==> config.mk <==
export PLATFORM = asap7
export DESIGN_NAME = seg_mem_reader
export DESIGN_NICKNAME = d
export VERILOG_FILES = /design/src/rtl/seg_mem_pkg.sv /design/src/rtl/phys_addr_calc.sv /design/src/rtl/seg_mem_reader.sv
export SDC_FILE = /design/constraint.sdc
export NUM_CORES = 1
export LEC_CHECK = 0
export BUFFER_PORTS_ARGS = -buffer_cell BUFx4_ASAP7_75t_R
export CAP_MARGIN = 20
export CORE_AREA = 1 1 11.8 12
export CORNER = WC
export CTS_CLUSTER_DIAMETER = 25
export DETAILED_ROUTE_END_ITERATION = 8
export DIE_AREA = 0 0 12.8 13
export PLACE_DENSITY = 0.69
export SLEW_MARGIN = 15
export SYNTH_ARGS = -nofsm -noshare
export SYNTH_HDL_FRONTEND = slang
export SYNTH_SLANG_ARGS = --single-unit
==> constraint.sdc <==
# times in ps, capacitances in fF
create_clock -name clk -period 615 [get_ports clk]
set_clock_uncertainty 20 [all_clocks]
set_input_delay 61.5 -clock clk [delete_from_list [all_inputs] [get_ports clk]]
set_output_delay 61.5 -clock clk [all_outputs]
set_load 1 [all_outputs]
==> src/rtl/seg_mem_pkg.sv <==
// Shared types and defaults for the segmented memory read path.
// The select codes match the segment register file write selector.
package seg_mem_pkg;

    localparam int ADDR_W_DEF  = 20;
    localparam int TIMEOUT_DEF = 15;

    typedef enum logic [1:0] {
        ST_IDLE,
        ST_ADDR,
        ST_READ,
        ST_RESP
    } state_t;

    typedef enum logic [1:0] {
        SEG_CS = 2'b00,
        SEG_DS = 2'b01,
        SEG_SS = 2'b10,
        SEG_ES = 2'b11
    } seg_sel_t;

endpackage

==> src/rtl/phys_addr_calc.sv <==
// Real-mode style physical address: (segment * 16 + offset) mod 2^ADDR_W.
// Purely combinational so the fetch unit can reuse it unchanged.
module phys_addr_calc
    import seg_mem_pkg::*;
#(
    parameter int ADDR_W = ADDR_W_DEF
) (
    input  logic [7:0]        seg,
    input  logic [15:0]       offset,
    output logic [ADDR_W-1:0] addr
);

    // Wide enough to hold the 17-bit carry before reducing to ADDR_W.
    localparam int SUM_W = (ADDR_W > 17) ? ADDR_W : 17;

    logic [SUM_W-1:0] sum;

    assign sum  = SUM_W'({seg, 4'b0000}) + SUM_W'(offset);
    assign addr = sum[ADDR_W-1:0];

endmodule

==> src/rtl/seg_mem_reader.sv <==
// Turns (segment select, offset) read requests into byte cycles on an 8-bit bus.
// Word reads are little-endian, two byte cycles, with a per-byte wait timeout.
module seg_mem_reader
    import seg_mem_pkg::*;
#(
    parameter int ADDR_W  = ADDR_W_DEF,
    parameter int TIMEOUT = TIMEOUT_DEF
) (
    input  logic              clk,
    input  logic              rst,
    input  logic [7:0]        CS,
    input  logic [7:0]        DS,
    input  logic [7:0]        SS,
    input  logic [7:0]        ES,
    input  logic              req_valid,
    output logic              req_ready,
    input  logic [1:0]        req_seg_sel,
    input  logic [15:0]       req_offset,
    input  logic              req_word,
    output logic [ADDR_W-1:0] mem_addr,
    output logic              mem_rd,
    input  logic              mem_ready,
    input  logic [7:0]        mem_rdata,
    output logic              rsp_valid,
    input  logic              rsp_ready,
    output logic [15:0]       rsp_data,
    output logic              rsp_err
);

    localparam int CNT_W = $clog2(TIMEOUT + 1);

    state_t           state, state_next;
    logic [7:0]       seg_sel_val;
    logic [7:0]       seg_snap;
    logic [15:0]      off_cur;
    logic             word_q;
    logic             byte_idx;
    logic [CNT_W-1:0] wait_cnt;
    logic [CNT_W-1:0] wait_inc;

    always_comb begin
        seg_sel_val = CS;
        case (req_seg_sel)
            SEG_CS: seg_sel_val = CS;
            SEG_DS: seg_sel_val = DS;
            SEG_SS: seg_sel_val = SS;
            SEG_ES: seg_sel_val = ES;
            default: seg_sel_val = CS;
        endcase
    end

    assign wait_inc = wait_cnt + CNT_W'(1);

    // The snapshot only changes at accept and offset only between bytes,
    // so the address is stable through ADDR and READ without its own register.
    phys_addr_calc #(.ADDR_W(ADDR_W)) u_phys (
        .seg    (seg_snap),
        .offset (off_cur),
        .addr   (mem_addr)
    );

    // NOTE: sequential state uses non-blocking assignments so every flop
    // samples pre-edge values, including the segment inputs at accept.
    always_ff @(posedge clk or posedge rst) begin
        if (rst) state <= ST_IDLE;
        else     state <= state_next;
    end

    always_comb begin
        state_next = state;
        case (state)
            ST_IDLE: if (req_valid) state_next = ST_ADDR;
            ST_ADDR: state_next = ST_READ;
            ST_READ: begin
                if (mem_ready) begin
                    if (word_q && !byte_idx) state_next = ST_ADDR;
                    else                     state_next = ST_RESP;
                end else if (wait_inc == CNT_W'(TIMEOUT)) begin
                    state_next = ST_RESP;
                end
            end
            ST_RESP: if (rsp_ready) state_next = ST_IDLE;
            default: state_next = ST_IDLE;
        endcase
    end

    always_comb begin
        req_ready = (state == ST_IDLE);
        mem_rd    = (state == ST_READ);
        rsp_valid = (state == ST_RESP);
    end

    always_ff @(posedge clk or posedge rst) begin
        if (rst) begin
            seg_snap <= '0;
            off_cur  <= '0;
            word_q   <= 1'b0;
            byte_idx <= 1'b0;
            wait_cnt <= '0;
            rsp_data <= '0;
            rsp_err  <= 1'b0;
        end else begin
            case (state)
                ST_IDLE: begin
                    if (req_valid) begin
                        seg_snap <= seg_sel_val;
                        off_cur  <= req_offset;
                        word_q   <= req_word;
                        byte_idx <= 1'b0;
                        rsp_data <= '0;
                        rsp_err  <= 1'b0;
                    end
                end
                ST_ADDR: wait_cnt <= '0;
                ST_READ: begin
                    if (mem_ready) begin
                        if (byte_idx) rsp_data[15:8] <= mem_rdata;
                        else          rsp_data[7:0]  <= mem_rdata;
                        if (word_q && !byte_idx) begin
                            // 16-bit wrap keeps the second byte inside the segment.
                            off_cur  <= off_cur + 16'd1;
                            byte_idx <= 1'b1;
                        end
                    end else begin
                        wait_cnt <= wait_inc;
                        if (wait_inc == CNT_W'(TIMEOUT)) rsp_err <= 1'b1;
                    end
                end
                default: ;
            endcase
        end
    end

endmodule

=== After elaboration in Yosys (flattened, before gate mapping) ===
Index checks and enable logic that the tools add are counted.

* Register bits: 49
* Latch bits: 0
* Memory bits (writable): 0
* Bits in read-only memories: 0
* Input port bits: 64
* Output and inout bits: 40
* Word-level logic and storage cells: 66
* Memories kept: 0

* $add $sub $neg: 3
* Multiply operators: 0
* Divide/modulo/power cells: 0
* Order comparisons: 0
* Equal/unequal tests: 16
* Shift operators: 0
* Mux-type cells: 25
* Bitwise logic cells: 0
* Reductions and logical operators: 13

{| class="wikitable"
|+ Operator list
! cell !! number
|-
| 2-to-1 mux 16 bit || 5
|-
| case mux 16 bit (2 select lines) || 2
|-
| case mux 8 bit (4 select lines) || 1
|-
| adder 12 x 16 -> 17 bit || 1
|-
| adder 16 x 1 -> 16 bit (second input constant) || 1
|-
| 2-to-1 mux 8 bit || 2
|-
| AND reduction 4 bit || 4
|-
| 2-to-1 mux 2 bit || 5
|-
| != test 2 x 1 -> 1 bit (second input constant) || 5
|-
| == test 2 bit (second input constant) || 4
|-
| case mux 2 bit (4 select lines) || 1
|-
| case mux 4 bit (2 select lines) || 1
|-
| != test 2 bit (second input constant) || 3
|-
| 2-to-1 mux 1 bit || 5
|-
| adder 4 x 1 -> 4 bit (second input constant) || 1
|-
| == test 2 x 1 -> 1 bit (second input constant) || 2
|-
| == test 4 bit (second input constant) || 1
|-
| zero test 2 bit || 2
|-
| 2-to-1 mux 4 bit || 1
|-
| case mux 1 bit (2 select lines) || 2
|-
| AND reduction 2 bit || 2
|-
| nonzero test 2 bit || 2
|-
| != test 3 x 1 -> 1 bit (second input constant) || 1
|-
| AND reduction 3 bit || 1
|-
| 2 further kinds || 2
|}

=== Logic depth before layout (Yosys ltp) ===
Gate-level depths: netlist of the first run.

* Depth in word-level cells: 5
* Mapped depth: 9

=== Modules after synthesis ===
A second synthesis of the first run with hierarchy kept.

* Cells, all modules: 396
* Area, all modules: 50.141 um2

{| class="wikitable"
|+ By module, submodules not included
! module !! instances !! cells each !! area each (um2) !! seq. area each (um2)
|-
| seg_mem_reader || 1 || 333 || 42.705 || 18.575
|-
| phys_addr_calc || 1 || 63 || 7.436 || 0.000
|}

=== Least setup slack after synthesis of the first run ===
OpenSTA, ideal clock, no wires.

* Path type: reg-to-output
* From: register off_cur[5]
* To: output mem_addr[13]
* Arrival time: 441.2 ps
* Data required time: 533.5 ps
* Slack: 92.3 ps
* Stages on the path, launching flop included: 8
* Cell sequence: DFFASRHQNx1 -> INVx1 -> FAx1 -> MAJx2 -> OA221x2 -> OA31x2 -> OA22x2 -> XOR2x2

* Word-level cells in the longest chain between the ends: 1

{| class="wikitable"
|+ RTL lines
! what !! RTL line !! text
|-
| from (decl) || seg_mem_reader.sv:35 || <nowiki>logic [15:0] off_cur;</nowiki>
|-
| from (signal assigned) || seg_mem_reader.sv:107 || <nowiki>off_cur <= req_offset;</nowiki>
|-
| from (signal assigned) || seg_mem_reader.sv:121 || <nowiki>off_cur <= off_cur + 16'd1;</nowiki>
|-
| adder 12 x 16 -> 17 bit || phys_addr_calc.sv:18 || <nowiki>assign sum = SUM_W'({seg, 4'b0000}) + SUM_W'(offset);</nowiki>
|-
| to (decl) || seg_mem_reader.sv:20 || <nowiki>output logic [ADDR_W-1:0] mem_addr,</nowiki>
|}

No other way between the ends.

=== Worst setup path in the final report of the first run ===
* From: register off_cur[4]
* To: output mem_addr[13]

Same word-level chain as after synthesis.

==> results of run 1 <==
-- metrics by stage --
stage / worst slack [ps] / area [µm²]
final: -2.54 / 66.5
after detailed placement: 53.7 / 63.8
after floorplan: 92.3 / 53.2
after CTS: -3.34 / 66.1
after global placement: 57.1 / 63.8
after global routing: -13.4 / 66.5
-- cells in the final DEF, fill, tap and decap left out, types with 5 or more instances in the layout --
cell | Yosys | routed
INVx1 | 53 | 51
OR3x1 | 23 | 23
OA211x2 | 18 | 18
BUFx4 | 0 | 102
NAND2x1 | 24 | 24
OAI21x1 | 21 | 21
OA22x2 | 6 | 6
XOR2x2 | 7 | 7
AOI22x1 | 9 | 9
XNOR2x2 | 10 | 10
DFFASRHQNx1 | 49 | 49
OR2x2 | 9 | 9
AND3x1 | 23 | 23
AND2x2 | 9 | 9
OA21x2 | 15 | 15
TIEHIx1 | 1 | 49
OAI22x1 | 5 | 5
BUFx2 | 26 | 27
AO21x1 | 43 | 43
-- power by group through the flow --
stage	logic (mW)	clock network, mW	registers (mW)
floorplan	0.291	0	0.145
global route	0.426	0.0462	0.155
CTS	0.401	0.0447	0.153
finish	0.407	0.0441	0.152
global placement	0.382	0	0.159
detailed placement	0.383	0	0.160
-- worst min path at each step --
stage                              from            to  cells past startpoint
after floorplan           req_offset[3]    off_cur[3]                      2
after global placement          rsp_err       rsp_err                      1
after detailed placement        rsp_err       rsp_err                      1
after CTS                  mem_rdata[2]  rsp_data[10]                      3
after global routing       mem_rdata[0]   rsp_data[8]                      3
final                      mem_rdata[3]  rsp_data[11]                      3
-- logic make-up (layout without fill, tap and decap cells) --
logic type	Yosys count	in the layout	synth area share [%]
compound gates	130	130	29.1
simple gates	103	103	18.3
buf+inv	84	190	9.47
flops	49	49	36.4
xor+xnor	17	17	5.35
fa+ha+maj	4	4	1.17
other cells	2	52	0.172
-- worst reg2reg max path, stage delays in order, from the launching register on --
cell and delay, ps:
DFFASRHQNx1 108, BUFx2 49, OR5x1 102, OR5x1 104, OR4x2 80, AO21x1 37, AOI22x1 22
-- metal layers --
| layer | share of wire [%] | wire length [µm] | vias to the layer above |
|---|---|---|---|
| M1 | - | - | 1586 |
| M2 | 38 | 410 | 2168 |
| M3 | 46 | 492 | 243 |
| M4 | 10 | 109 | 68 |
| M5 | 5.9 | 64 | 2 |
| M6 | 0 | 0 | 0 |
| M7 | 0 | 0 | - |
-- registers in the layout, summed over array words and instances, names as in the netlist --
name and flops:
off_cur 16, rsp_data 16, seg_snap 8, wait_cnt 4
state 2, byte_idx 1, rsp_err 1, word_q 1
-- layout make-up --
| type | count | area [µm²] |
|---|---|---|
| Timing Repair Buffer | 129 | 12.6 |
| Clock buffer | 7 | 0.787 |
| Sequential cell | 49 | 18.6 |
| Tap cell | 80 | 2.33 |
| Fill cell | 671 | 49.6 |
| Clock inverter | 1 | 0.117 |
| Inverter | 53 | 2.35 |
| Tie cell | 52 | 2.27 |
| Multi-Input combinational cell | 254 | 27.5 |
-- repair_timing --
action,CTS,global route
pin swaps,7,2
endpoints found under the hold margin,10,0
gates resized for setup,4,3
endpoints found under the setup margin,4,5
hold buffers,10,0
setup buffers,8,3
==> impl_metrics.toml, run 1 <==
[synth]
synth_top_area_cell = "DFFASRHQNx1"
ys_seq_area_share_pct = 36.4
async_flop_share_pct = 100
yosys_register_bits = 49
synth_warnings = 1
synth_area_um2 = 51.0
yosys-top-cells-area = "DFFASRHQNx1, AO21x1, OAI21x1, INVx1, NAND2x1"
syn_inst = 389
synth.top_cells.by_count = "INVx1, DFFASRHQNx1, AO21x1, BUFx2, NAND2x1"
yosysUniqueCellTypes = 38
avgSynthCellArea_um2 = 0.131
synth.most_common_cell = "INVx1"
synth_top_area_share_pct = 36.4
synth-main-ff-cell = "DFFASRHQNx1"

[critical_path]
reg2reg_to = "off_cur[14]"
critPathRequiredTime_ps = 534
cp.depth = 8
cp_slowest_cell = "DFFASRHQNx1"
startpoint_type = "flop"
cp_max_fo = 3
cp.arrival_ps = 536
crit_path_end = "mem_addr[13]"
critPathLaunch = "off_cur[4]"
ff2ff_setup_slack_ps = 58
max_stage_delay_ps = 108
path_delay_family = "compound AO/OA/AOI/OAI gates"
reg2reg_depth = 6
cp_cell_sequence = "NOR2x1, FAx1, MAJx2, OA221x2, OA31x2, OA22x2, XOR2x2, BUFx6f"
r2r-start = "off_cur[4]"
crit_type = "reg2out"
crit_buf_inv = 1
worstSetupEndpointType = "output port"

[grt]
grt_max_degree = 35
grtUsagem4_pct = 3.13
grt_util_m3_pct = 14.6
grtUsagem2_pct = 18.1
grt.busiest_layer = "M2"
grt_pass1_wl_um = 1730
overflow = 0
grtUsageTotal_pct = 7.89
grt_pass1_vias = 3801

[power_and_ir_drop]
pwr-share-comb_pct = 67.5
ir_drop_uv = 4390
p_sw_mw = 0.229
clkPwrFrac_pct = 7.3
p_int_mw = 0.373
power.total_mw = 0.603
power.share.sequential_pct = 25.2
switching_share_pct = 37.9
power_leakage_nw = 696
power_density_nw_per_um2 = 9070

[clocking]
cts_tree = "built"
cts-root-buf = "BUFx4"
clkSinkCount = 49
cts_buffer_depth = 2
clkSlewWorstSetupHoldPaths_ps = 45
clock_latency_ps = 87
cts_buffers = 5
htree_levels = 2

[detailed_routing]
drt_iter0_markers = 74
routedWlPerCell_um = 1.72
wl_um = 1080
drc_errors = 0
vias_per_cell = 6.51
firstDrtPassIters = 3
vias = 4067
ant_nets = 0

[floorplanning]
start_util_pct = 43.9
die-width_um = 12.8
rows = 40
io_pins = 104
core_um2 = 116
die_area_um2 = 166
dieHeight_um = 13

[place]
io_buffer_count = 100
dpl.cell_count = 596
place.gp.congestion = 0.537
hpwl_um = 828

[flow_run]
max_cap_violations = 0

[status]
status = "finished with violations"
failed_checks = "negative setup slack"

[layout]
final_cells = 625
final_layout_size_suffix_gt1_share_pct = 41.1
postLayoutCoreUtil_pct = 57.3
fin_nets = 609
area.growth.synth_to_final_pct = 30.4
n_antenna_cell = 0

[sta]
hold_viol = 0
fin_tns_setup_ps = -2.54
drv_slew = 0
relSlewSlack_pct = 26.5
rsz0062_at_grt = "yes"
fin_crit_sh_pct = 100
setup_viol = 1
period_needed_ps = 618
layout_setup_ws_ps = -2.54
timing.hold.ws_ps = 8.11
worst_slew_pin_slew_ps = 235
max_freq_ghz = 1.62

[worst_hold_path]
hp-class = "in2reg"
Power figures use the tool's default switching activity.
==> inputs of run 2 (changes only) <==
ABC_AREA = 1   (was unset)
CORE_AREA = 1 1 11.9 12.1   (was 1 1 11.8 12)
DIE_AREA = 0 0 12.9 13.1   (was 0 0 12.8 13)
PLACE_DENSITY = 0.75   (was 0.69)
==> run 2 against run 1 <==
The run now ends clean; sequential share of layout area is 0.24 points lower; global-route usage is 0.17 points higher; critical path depth is 1 higher; synthesized area is 1.3% higher; power is 1.7% higher; non-clock buffer count is 10 lower; register-to-register slack better by 20 ps; maximum frequency is 4.0% higher; via count is 1.3% lower; wire length is 1.9% higher.
==> impl_metrics.toml, run 2 <==
[sta]
fin_tns_setup_ps = 0
layout_setup_ws_ps = 20.9
fin_crit_sh_pct = 96.6
relSlewSlack_pct = 31.0
setup_viol = 0
max_freq_ghz = 1.68
drv_slew = 0
period_needed_ps = 594
hold_viol = 0
worst_slew_pin_slew_ps = 221
rsz0062_at_grt = "no"
timing.hold.ws_ps = 12.3

[floorplanning]
die-width_um = 12.9
start_util_pct = 44.1
rows = 40
dieHeight_um = 13.1
core_um2 = 117
die_area_um2 = 169
io_pins = 104

[grt]
overflow = 0
grt_pass1_wl_um = 1780
grt_pass1_vias = 3862
grt_max_degree = 33
grtUsageTotal_pct = 8.06

[layout]
postLayoutCoreUtil_pct = 57.2
n_antenna_cell = 0
top_regs = "off_cur (16), rsp_data (16), seg_snap (8)"
nFillCells = 641
final_cell_mix = "BUFx4, INVx1, DFFASRHQNx1, TIEHIx1, AO21x1"
regArea_um2 = 18.6
final_layout_size_suffix_gt1_share_pct = 33.8
area.growth.synth_to_final_pct = 29.8
layout_commonest_cell = "BUFx4"
fin_nets = 629
multiInputGateArea_um2 = 28.0

[place]
place.gp.congestion = 0.581
io_buffer_count = 100
dpl_worst_slack_ps = 86.8
hpwl_um = 910

[synth]
yosys_register_bits = 49
synth_warnings = 1
syn_inst = 406
synth_area_um2 = 51.7
async_flop_share_pct = 100
avgSynthCellArea_um2 = 0.127
yosysUniqueCellTypes = 39
synth.top_cells.by_count = "INVx1, DFFASRHQNx1, AO21x1, NOR2x1, NAND2x1"
synth-main-ff-cell = "DFFASRHQNx1"
yosys-top-cells-area = "DFFASRHQNx1, AO21x1, NOR2x1, NAND2x1, INVx1"
synth_top_area_cell = "DFFASRHQNx1"
synth.most_common_cell = "INVx1"
ys_seq_area_share_pct = 36.0
synth_top_area_share_pct = 36.0

[detailed_routing]
drt_iter0_markers = 39
drc_errors = 0
ant_nets = 0
routedWlPerCell_um = 1.70
wl_um = 1100
vias_per_cell = 6.22
firstDrtPassIters = 3
vias = 4014

[clocking]
clock_latency_ps = 85
clkSlewWorstSetupHoldPaths_ps = 42
cts_buffers = 5
cts-root-buf = "BUFx4"
cts_buffer_depth = 2
cts_tree = "built"
htree_levels = 2
clkSinkCount = 49

[worst_hold_path]
hp-class = "in2reg"

[critical_path]
cp_max_fo = 5
max_stage_delay_ps = 122
ff2ff_setup_slack_ps = 78
worstSetupEndpointType = "output port"
cp_slowest_cell = "DFFASRHQNx1"
startpoint_type = "flop"
critPathRequiredTime_ps = 534
crit_type = "reg2out"
cp.arrival_ps = 513
cp_cell_sequence = "XNOR2x2, NOR2x1, AND2x2, INVx1, OAI21x1, INVx1, OAI21x1, NAND2x1, BUFx4"

[flow_run]
max_cap_violations = 0

[status]
status = "finished, final reports clean"

[power_and_ir_drop]
power.total_mw = 0.613
power_density_nw_per_um2 = 9140
ir_drop_uv = 4400
power_leakage_nw = 681
==> run 2: changes by cell type in the layout (fill, tap and decap cells not counted), sizes merged, moves of 13 or more <==
cell   previous run  this run
AOI21             4        17
INV              54        75
NAND2            24        37
NOR2              4        39
OA211            18         1
OR3              24         1
==> run 2: cell families (layout without fill, tap and decap cells) <==
logic type / after synthesis / count (layout) / synth area share (%)
and+or+nand+nor: 134 / 134 / 24.4
AOI/OAI and AO/OA: 110 / 110 / 24.0
buffers and inverters: 92 / 201 / 9.71
xor gates and xnor gates: 15 / 15 / 4.66
DFF: 49 / 49 / 36.0
other: 2 / 52 / 0.169
adders and majority gates: 4 / 4 / 1.16
==> run 2: area by class of cell <==
cell class                 instances  area share [%]
clock buffer                       7            1.17
clock inverter                     1           0.174
inverter                          74            5.04
multi-input combinational        263            41.7
sequential                        49            27.7
tap                               80            3.48
tie                               52            3.39
timing repair buffer             119            17.3
==> run 2: where the power goes <==
part	total [mW]	leakage [nW]	switching [mW]	internal [mW]
registers	0.152	112	0.0297	0.123
logic	0.417	553	0.202	0.215
clock network	0.0433	15.6	0.0242	0.0191
==> run 2: routing by layer <==
metal  up-vias  track usage [%]  routed length [µm]
M5           0             2.86                  62
M3         233             16.2                 531
M7           -                0                   0
M4          64             2.84                 104
M1        1572                -                   -
M6           0                0                   0
M2        2145             17.6                 400
==> run 2: worst paths after layout <==
| path | cells after the start | from | to |
|---|---|---|---|
| worst min-delay path | 3 | mem_rdata[0] | rsp_data[0] |
| worst min register to register | 1 | off_cur[2] | off_cur[2] |
| max in group asynchronous | 3 | rst | rsp_data[12] |
| worst max register to register | 9 | state[0] | off_cur[3] |
| min in group asynchronous | 2 | rst | wait_cnt[1] |
| worst max-delay path | 9 | off_cur[11] | mem_addr[14] |
==> run 2: through the flow <==
stage                     cell area (µm²)  std cells
final                                67.1        645
after global routing                 67.1        645
after CTS                            66.5        637
after detailed placement             65.0        622
after global placement               65.0        622
after floorplan                      53.8        456
==> run 2: what timing repair did <==
item,4_1_cts,5_1_grt
endpoints found under the hold margin,7,1
endpoints found under the setup margin,4,4
gates resized for setup,1,0
setup buffers,0,7
hold buffers,7,1
==> run 2: worst max-delay path: cells and delay by family, from the launching register on <==
| kind | cells | cell delay, ps |
|---|---|---|
| AOI/OAI and AO/OA | 2 | 68 |
| xor gates and xnor gates | 1 | 80 |
| buffers and inverters | 3 | 80 |
| DFF | 1 | 121 |
| and+or+nand+nor | 3 | 76 |
==> inputs of run 3 (changes only) <==
BUFFER_PORTS_ARGS = unset   (was -buffer_cell BUFx4_ASAP7_75t_R)
DONT_BUFFER_PORTS = 1   (was unset)
PLACE_DENSITY = 0.67   (was 0.75)
RECOVER_POWER = 100   (was unset)
==> run 3 against run 2 <==
The flow now finishes with violations (max-slew violations); cell count is 7.6% lower; critical path depth is 1 higher; sequential share of layout area is 3.0 points higher; cell area is 9.6% lower; clock power is 6.5% lower; core utilization is 5.5 points lower; critical endpoint is now off_cur[6]; wire length is 1.2% lower; clock-buffer cell count is 2 lower.
==> impl_metrics.toml, run 3 (synthesis results as in run 2) <==
[place]
place.gp.congestion = 0.565
hpwl_um = 856
placed_area_um2 = 54.8
dpl_worst_slack_ps = 86.6
io_buffer_count = 0
dpl.cell_count = 522

[layout]
final_cell_mix = "INVx1, BUFx2, DFFASRHQNx1, TIEHIx1"
final_cells = 596
n_antenna_cell = 0
fin_nets = 580
stdcell_area_um2 = 60.6
final_layout_size_suffix_gt1_share_pct = 26.9
area.growth.synth_to_final_pct = 17.3
postLayoutCoreUtil_pct = 51.7
top_regs = "off_cur (16), rsp_data (16), seg_snap (8)"

[grt]
grt_pass1_vias = 3613
grt_util_m3_pct = 16.1
grt.busiest_layer = "M2"
grtUsagem2_pct = 18.0
grtUsageTotal_pct = 8.00
grtUsagem4_pct = 3.08
grt_max_degree = 34
overflow = 0
grt_pass1_wl_um = 1750

[sta]
layout_setup_ws_ps = 31.9
hold_viol = 0
fin_tns_setup_ps = 0
timing.hold.ws_ps = 2.33
rsz0062_at_grt = "no"
period_needed_ps = 583
max_freq_ghz = 1.71
relSlewSlack_pct = -34.9
fin_crit_sh_pct = 94.8
setup_viol = 0
worst_slew_pin_slew_ps = 432
drv_slew = 34

[power_and_ir_drop]
ir_drop_uv = 3630
power.total_mw = 0.533
p_sw_mw = 0.247
power_density_nw_per_um2 = 8800
power_leakage_nw = 541
power.share.sequential_pct = 28.9
p_int_mw = 0.286
pwr-share-comb_pct = 63.5
switching_share_pct = 46.2
clkPwrFrac_pct = 7.6

[clocking]
clkSlewWorstSetupHoldPaths_ps = 46
postCtsSetupBuffers = 0
cts-root-buf = "BUFx4"
cts_tree = "built"
clock_latency_ps = 87
clkSinkCount = 49
htree_levels = 2
cts_buffers = 5
cts_buffer_depth = 2

[flow_run]
max_cap_violations = 0

[critical_path]
reg2reg_depth = 10
cp_max_fo = 19
critPathRequiredTime_ps = 655
r2r-start = "state[0]"
crit_type = "reg2reg"
cp.arrival_ps = 623
reg2reg_to = "off_cur[6]"
worstSetupEndpointType = "flop"
startpoint_type = "flop"
ff2ff_setup_slack_ps = 32

[floorplanning]
start_util_pct = 44.1
core_um2 = 117
rows = 40
io_pins = 104
die_area_um2 = 169
die-width_um = 12.9
dieHeight_um = 13.1

[status]
status = "finished with violations"
failed_checks = "max-slew violations"

[worst_hold_path]
hp-class = "in2reg"
hold-path-endpoint = "seg_snap[6]"
hold_depth = 4
worstHoldStart = "SS[6]"

[detailed_routing]
routedWlPerCell_um = 1.82
wl_m4_um = 115
ant_nets = 0
firstDrtPassIters = 4
drt_iter0_markers = 58
m2_length_um = 409
wl_um = 1090
vias_per_cell = 6.39
drc_errors = 0
routed-wl-m3_um = 509
vias = 3807
==> run 3: cell types whose count changed in the layout (fill, tap and decap cells not counted), moves of 2 or more <==
| cell | previous run | this run |
|---|---|---|
| INVx2 | 5 | 3 |
| INVx1 | 67 | 69 |
| BUFx4 | 105 | 5 |
| BUFx2 | 19 | 69 |
==> run 3: how the worst max path moves through the flow <==
stage / to / startpoint / slack, ps / cells after the start
after floorplan: mem_addr[10] / off_cur[5] / 153 / 7
after global placement: off_cur[3] / state[0] / 98 / 9
after detailed placement: off_cur[3] / state[0] / 87 / 9
after CTS: mem_addr[14] / off_cur[5] / 14 / 8
after global routing: off_cur[6] / state[0] / 7 / 10
final: off_cur[6] / state[0] / 32 / 10
==> run 3: worst max-delay path, cell delays in order, from the launching register on <==
cell and delay, ps:
DFFASRHQNx1 142, INVx3 30, NOR2x1 77, AND2x4 63, NAND2x2 25, AND2x4 53
INVx4 40, OAI21x1 27, AOI21x1 22, BUFx2 38, NOR2x2 15
==> run 3: timing repair <==
action	in CTS	in global routing
hold buffers	65	1
endpoints found under the setup margin	0	2
endpoints found under the hold margin	76	1
resized for setup	0	1
==> run 3: layer usage <==
layer / up-vias / part of all wire (%)
M7: - / 0
M6: 0 / 0
M5: 0 / 4.7
M4: 51 / 11
M3: 233 / 47
M2: 2049 / 38
M1: 1474 / -
==> run 3: final cells by class <==
cell class	count	area [µm²]
flip-flops and latches	49	18.6
repair buffers	70	5.12
clock buffers	5	0.510
fillers	653	56.6
tie cells	52	2.27
multi-input cells	263	27.9
well taps	80	2.33
inverters	74	3.35
clock inverters	3	0.510
==> run 3: power groups by stage <==
stage                     Sequential [mW]  Combinational [mW]  Clock (mW)
after global placement              0.156               0.323           0
after floorplan                     0.149               0.309           0
after global routing                0.157               0.359      0.0436
after CTS                           0.154               0.341      0.0416
after detailed placement            0.156               0.326           0
final                               0.154               0.339      0.0405
